--- config.mk ---
export PLATFORM = asap7
export DESIGN_NAME = fp_max_reduce
export DESIGN_NICKNAME = d
export VERILOG_FILES = /design/src/rtl/fp_pkg.sv /design/src/rtl/fp_gt_cmp.sv /design/src/rtl/fp_max_reduce.sv
export SDC_FILE = /design/constraint.sdc
export NUM_CORES = 1
export LEC_CHECK = 0
export ABC_AREA = 1
export BUFFER_PORTS_ARGS = -buffer_cell BUFx2_ASAP7_75t_R
export CAP_MARGIN = 20
export CORE_ASPECT_RATIO = 1.25
export CORE_MARGIN = 1
export CORE_UTILIZATION = 50
export CORNER = WC
export DETAILED_ROUTE_END_ITERATION = 8
export HOLD_SLACK_MARGIN = 5.0
export PLACE_DENSITY = 0.8
export SYNTH_ARGS = -nofsm -noshare
export SYNTH_HDL_FRONTEND = slang
export SYNTH_SLANG_ARGS = --single-unit
--- constraint.sdc ---
# times in ps, capacitances in fF
create_clock -name aclk -period 1280 [get_ports aclk]
set_input_delay 128 -clock aclk [delete_from_list [all_inputs] [get_ports aclk]]
set_output_delay 128 -clock aclk [all_outputs]
set_load 1 [all_outputs]
--- src/rtl/fp_pkg.sv ---
// Shared IEEE-754 single-precision types and helpers for the fp compare/reduce blocks.
package fp_pkg;

  localparam logic [31:0] FP_NAN_CANON = 32'h7FC0_0000;

  typedef struct packed {
    logic        sign;
    logic [7:0]  exp;
    logic [22:0] mant;
  } fp32_t;

  typedef enum logic [1:0] {IDLE, ACCUM, OUT} reduce_state_t;

  function automatic logic is_nan(fp32_t f);
    return (f.exp == 8'hFF) && (f.mant != '0);
  endfunction

endpackage

--- src/rtl/fp_gt_cmp.sv ---
// Combinational a>b on IEEE-754 singles; +0 and -0 compare equal, NaNs never win.
module fp_gt_cmp
  import fp_pkg::*;
(
  input  logic [31:0] a,
  input  logic [31:0] b,
  output logic        gt,
  output logic        a_nan,
  output logic        b_nan
);

  fp32_t fa, fb;
  logic  both_zero;
  logic  mag_gt;
  logic  mag_lt;

  assign fa        = a;
  assign fb        = b;
  assign a_nan     = is_nan(fa);
  assign b_nan     = is_nan(fb);
  assign both_zero = (a[30:0] == '0) && (b[30:0] == '0);
  assign mag_gt    = a[30:0] > b[30:0];
  assign mag_lt    = a[30:0] < b[30:0];

  always_comb begin
    gt = 1'b0;
    if (a_nan || b_nan)
      gt = 1'b0;
    else if (fa.sign != fb.sign)
      gt = !fa.sign && !both_zero;
    else if (!fa.sign)
      gt = mag_gt;
    else
      gt = mag_lt;
  end

endmodule

--- src/rtl/fp_max_reduce.sv ---
// Streaming max-reduction over an s_last-delimited vector of singles; returns max, its
// index and a NaN-seen flag one cycle after the final beat.
module fp_max_reduce
  import fp_pkg::*;
#(
  parameter int MAX_LEN = 1024,
  parameter int IDX_W   = $clog2(MAX_LEN)
) (
  input  logic             aclk,
  input  logic             aresetn,
  input  logic             s_valid,
  output logic             s_ready,
  input  logic [31:0]      s_data,
  input  logic             s_last,
  output logic             m_valid,
  input  logic             m_ready,
  output logic [31:0]      m_max,
  output logic [IDX_W-1:0] m_index,
  output logic             m_nan
);

  reduce_state_t    state, state_nxt;
  logic [IDX_W-1:0] count;
  logic [31:0]      max_q, max_nxt;
  logic [IDX_W-1:0] idx_q, idx_nxt;
  logic             nan_q, nan_nxt;
  logic             have_q, have_nxt;
  logic             gt, d_nan, max_nan;
  logic             accept, last_beat, take;

  fp_gt_cmp u_cmp (
    .a     (s_data),
    .b     (max_q),
    .gt    (gt),
    .a_nan (d_nan),
    .b_nan (max_nan)
  );

  // s_ready is held low for the whole reset assertion, not just after the first edge
  assign s_ready   = aresetn && (state != OUT);
  assign accept    = s_valid && s_ready;
  assign last_beat = s_last || (count == IDX_W'(MAX_LEN - 1));
  assign take      = !d_nan && (!have_q || max_nan || gt);

  always_comb begin
    max_nxt  = max_q;
    idx_nxt  = idx_q;
    nan_nxt  = nan_q || d_nan;
    have_nxt = have_q;
    if (take) begin
      max_nxt  = s_data;
      idx_nxt  = count;
      have_nxt = 1'b1;
    end
  end

  always_ff @(posedge aclk or negedge aresetn) begin
    if (!aresetn) state <= IDLE;
    else          state <= state_nxt;
  end

  always_comb begin
    state_nxt = state;
    case (state)
      IDLE:    if (accept) state_nxt = last_beat ? OUT : ACCUM;
      ACCUM:   if (accept && last_beat) state_nxt = OUT;
      OUT:     if (m_ready) state_nxt = IDLE;
      default: state_nxt = IDLE;
    endcase
  end

  // Accumulators are zero in IDLE, so the first beat loads through the normal update path
  always_ff @(posedge aclk or negedge aresetn) begin
    if (!aresetn) begin
      count   <= '0;
      max_q   <= '0;
      idx_q   <= '0;
      nan_q   <= 1'b0;
      have_q  <= 1'b0;
      m_valid <= 1'b0;
      m_max   <= '0;
      m_index <= '0;
      m_nan   <= 1'b0;
    end else begin
      m_valid <= (state_nxt == OUT);
      if (state == OUT) begin
        if (m_ready) begin
          count  <= '0;
          max_q  <= '0;
          idx_q  <= '0;
          nan_q  <= 1'b0;
          have_q <= 1'b0;
        end
      end else if (accept) begin
        max_q  <= max_nxt;
        idx_q  <= idx_nxt;
        nan_q  <= nan_nxt;
        have_q <= have_nxt;
        count  <= last_beat ? count : count + 1'b1;
        if (last_beat) begin
          m_max   <= have_nxt ? max_nxt : FP_NAN_CANON;
          m_index <= have_nxt ? idx_nxt : '0;
          m_nan   <= nan_nxt || !have_nxt;
        end
      end
    end
  end

endmodule

After elaboration in Yosys (flattened, before gate mapping)
Cells that the tools add are included.

Register bits after elaboration: 100. Bits of input ports: 37. Output and inout port bits: 45. Word-level logic and storage cells: 79.

Add/sub/neg operators: 1. Order comparisons: 2. Equality and inequality tests: 10. Muxes and demuxes: 27. Bitwise logic cells: 1. Reduce and logical (&&, ||, !) cells: 28.

Operators by type and width (number): $mux 32 (5); $mux 10 (8); $logic_not 31->1 (2); $reduce_bool 23->1 (2); $gt 31x31->1 (1); $lt 31x31->1 (1); $eq 8x8->1 const B (2); $add 10x1->10 const B (1); $eq 10x10->1 const B (1); $mux 1 (9); $logic_and 1x1->1 (8); $mux 2 (4); $logic_or 1x1->1 (6); $pmux 2 s3 (1); $reduce_and 3->1 (2); $logic_not 1->1 (5); $eq 2x2->1 const B (2); $ne 2x2->1 const B (2); $eq 2x1->1 const B (1); $logic_not 2->1 (1); $ne 2x1->1 const B (1); $reduce_and 2->1 (1); $reduce_bool 2->1 (1); $ne 1x1->1 (1); $not 1->1 (1).

Depth between registers and ports, before layout
Depth after elaboration: 11. Depth in mapped cells: 16. Mapped depth without buffers: 14.

Cells and area by module
A second synthesis with hierarchy kept.

Cells, all modules: 864. Area total of the unflattened synthesis: 111.012 um^2.

By module, submodules not included: fp_max_reduce (times used 1, cells an instance 580, area an instance 82.829 um^2, sequential area each 37.529 um^2); fp_gt_cmp (times used 1, cells an instance 284, area an instance 28.183 um^2, sequential area each 0.000 um^2).

Worst setup path before layout
Ideal clock, no wire load.

Kind: register to register. Start: register count[1]. End: register m_index[1]. Library setup time: 36.8 ps. Arrival: 543.5 ps. Required time: 1243.2 ps. Slack: 699.7 ps. Cell stages (with the launch flop): 15. Buffers on the path: 1. Clock period less this slack: 580.3 ps. Cell sequence: DFFASRHQNx1 -> NOR2x2 -> AND3x4 -> NAND2x2 -> NOR2x2 -> NAND2x2 -> NOR2x2 -> NAND2x1 -> OAI21x1 -> AND2x4 -> INVx3 -> NOR2x2 -> INVx6 -> BUFx12f -> OAI21x1.

Longest elaborated chain between the ends: 3. Elaborated cells on any way between the ends: 5. Those cells by class: 1 x eq/ne; 2 x mux; 2 x reduce/logical.

RTL lines: start: declaration (line fp_max_reduce.sv:23) `logic [IDX_W-1:0] count;`; start signal: assignment (line fp_max_reduce.sv:99) `count <= last_beat ? count : count + 1'b1;`; $eq 10x10->1 (line fp_max_reduce.sv:42) `assign last_beat = s_last || (count == IDX_W'(MAX_LEN - 1));`; $logic_or 1x1->1 (line fp_max_reduce.sv:42); $reduce_and 3->1 (no source line); end signal: assignment (line fp_max_reduce.sv:102) `m_index <= have_nxt ? idx_nxt : '0;`; end: declaration (line fp_max_reduce.sv:18) `output logic [IDX_W-1:0] m_index,`.

Parallel ways exist; a longest one is shown, timed or not. A chain may end at the register's enable or synchronous reset.

Worst setup path in the final report
Start: register count[1]. End: register m_index[4].

Longest elaborated chain between the ends: 3.

RTL lines (line): $eq 10x10->1 (fp_max_reduce.sv:42); $logic_or 1x1->1 (fp_max_reduce.sv:42); $reduce_and 3->1 (no source line).

Every way passes these cells.

==> results.yml <==
power_and_ir_drop:
  pwr-share-clk_pct: 9.1
  leakage_uw: 0.951
  powerDensity_nw_per_um2: 3850
  pwr-share-seq_pct: 35.3
  p_sw_uw: 204
  internal-power_uw: 238
  total_power_uw: 444
  switching_share_pct: 46.1
  max-vdd-ir-drop_mv: 1.55
  power_frac_comb_pct: 55.6
clock_tree:
  cts-resized-gates: 0
  cts_setup_buffers: 0
  h-tree-depth: 3
  clockRootBuffer: "BUFx4"
  cts.sink_count: 99
  clockBufferDepth: 2
  cts_tree: "built"
  clk_latency_ps: 101
  cts_inserted_buffers: 9
  cts-hold-fix-buffers: 0
  clk_pin_slew_ps: 51
floorplan:
  die_h_um: 18.1
  fp.coreArea_um2: 205
  dieWidth_um: 14.9
  start_util_pct: 50.8
  ioPinCount: 82
  fp-row-count: 59
  dieArea_um2: 270
status:
  status: "complete, no violations"
synth:
  ys.flop_type: "DFFASRHQNx1"
  synth.top_cells.by_area: "DFFASRHQNx1 (36%), OAI21x1 (15%), NAND2x1 (8.2%), NAND3x1 (7.3%), INVx1 (4.7%)"
  postSynth.asyncResetShare_pct: 100
  ys_ff_latch: 99
  synth_area_leader_cell: "DFFASRHQNx1"
  synth-seq-area-share_pct: 36.1
  netlist_instances: 774
  yosys.area.top_type_share_pct: 36.1
  synth.cell_area_um2: 104
  synthTopCellsByCount: "OAI21x1 (134), INVx1 (111), DFFASRHQNx1 (99), NAND2x1 (98), NAND3x1 (47)"
  yosysMostFrequentCell: "OAI21x1"
  synth.avg_cell_area_um2: 0.134
  synth_cell_types: 39
  yosysWarnings: 1
setup_path:
  end_kind: "register"
  critPathArrivalTime_ps: 860
  start_kind: "register"
  worst_ep_required_time_ps: 1348
  path_max_fanout: 35
  critPathKind: "register to register"
grt:
  grt_use_total_pct: 9.69
  grt_max_degree: 66
  grt_pass1_vias: 6745
  grt.overflow.total: 0
  grt_pass1_wl_um: 3390
timing:
  slew_headroom_pct: 21.6
  fin_worst_skew_ps: 9.34
  slew_violations: 0
  period_share_pct: 61.8
  worst_slew_pin_slew_ps: 251
  min_period_ps: 792
  fin_tns_setup_ps: 0
  post-route-worst-setup-slack_ps: 488
  hold_violations: 0
  clock.fmax_mhz: 1260
  rsz0062_at_grt: "false"
  setup_viol: 0
drt:
  routedWlPerCell_um: 2.01
  postRouteAntennaNets: 0
  drtIter0Drc: 151
  firstDrtPassIters: 4
  viasPerCell: 6.96
  vias: 7285
  wl_um: 2110
  drcViolationCount: 0
placed_design:
  gp_congestion: 0.561
  post-place-ws_ps: 485
  placed_area_um2: 114
  io_buffers: 81
  place_hpwl_um: 1520
layout:
  n_antenna_cell: 0
  final_area_um2: 115
  area_growth_pct: 10.8
  post-route-util_pct: 56.3
  drive_above_1_share_pct: 18.1
  finish.net_count: 961
flow_run:
  cap_violations: 0
worst_hold_path:
  hp-class: "primary input to async pin"
## cell type report
class / instances / area [µm²]
tie cells: 99 / 4.33
repair buffers: 92 / 6.78
inverters: 114 / 5.16
multi-input cells: 509 / 56.3
fillers: 1114 / 89.5
clock buffers: 9 / 0.919
well taps: 118 / 3.44
flip-flops and latches: 99 / 37.5
clock inverters: 7 / 0.744
## flip-flops by register name, summed over array words and instances, names as in the netlist
register	flops
m_max	32
max_q	32
count	10
idx_q	10
m_index	10
have_q	1
m_nan	1
m_valid	1
nan_q	1
state	1
## per-layer routing
metal / track usage [%] / wire (µm) / part of all wire (%) / up-vias
M7: 0 / 0 / 0 / -
M3: 21.3 / 1130 / 54 / 454
M1: - / - / - / 2727
M4: 1.34 / 185 / 8.8 / 61
M6: 0 / 0 / 0 / 0
M5: 2.91 / 66 / 3.1 / 0
M2: 21.5 / 723 / 34 / 4043
## final timing paths
kind,startpoint,end,slack [ps],cells past startpoint
setup / recovery,count[1]$_DFFE_PN0P_,m_index[4]$_DFFE_PN0P_,488,14
hold / removal,aresetn,m_index[4]$_DFFE_PN0P_,39,1
setup reg to reg,count[1]$_DFFE_PN0P_,m_index[4]$_DFFE_PN0P_,488,14
hold reg to reg,have_q$_DFFE_PN0P_,have_q$_DFFE_PN0P_,93,1
max in group asynchronous,aresetn,m_max[8]$_DFFE_PN0P_,1042,2
min in group aclk,m_ready,m_valid$_DFF_PN0_,77,4
## power groups by stage
stage | Sequential (µW) | Clock [µW] | Combinational, µW
2_1_floorplan | 147 | 0 | 221
3_3_place_gp | 158 | 0 | 244
3_5_place_dp | 159 | 0 | 247
4_1_cts | 157 | 40.7 | 247
5_1_grt | 159 | 43.0 | 260
6_report | 157 | 40.6 | 246
## metrics by stage
| step | cells | hold WS [ps] |
|---|---|---|
| final | 1047 | 38.6 |
| after global routing | 1047 | 34.5 |
| after CTS | 1047 | 39.3 |
| after detailed placement | 1031 | 93.7 |
| after global placement | 1031 | 94.6 |
| after floorplan | 872 | 88.6 |
## cell families after synthesis
| logic type | after synthesis | share of synthesized area, % |
|---|---|---|
| xor+xnor | 23 | 3.55 |
| simple gates | 261 | 26.2 |
| other cells | 1 | 0.0421 |
| buf+inv | 165 | 9.72 |
| flops | 99 | 36.1 |
| fa+ha+maj | 7 | 0.883 |
| compound gates | 218 | 23.5 |
## cell usage in the layout, fill, tap and decap left out, types with 7 or more instances in the layout
cell type / netlist / layout
XOR2x2: 21 / 21
INVx1: 111 / 109
AND4x1: 15 / 15
BUFx2: 33 / 90
OAI21x1: 134 / 134
NAND3x1: 47 / 47
BUFx4: 0 / 10
MAJx2: 7 / 7
TIEHIx1: 1 / 99
NAND2x1: 98 / 98
OR3x1: 31 / 31
AND3x1: 7 / 7
DFFASRHQNx1: 99 / 99
AND2x2: 9 / 9
AO21x1: 44 / 44
AOI21x1: 26 / 26
NOR2x1: 36 / 36
## critical path, stage by stage (launching register included)
cell and delay, ps:
DFFASRHQNx1 128, NOR2x2 34, AND3x4 48, NAND2x2 20, NOR2x2 25, NAND2x2 23, NOR2x2 26, NAND2x1 20
OAI21x1 18, BUFx2 122, AND2x4 83, INVx3 26, NOR2x2 57, INVx6 66, OAI21x1 39
Power figures use the tool's default switching activity.
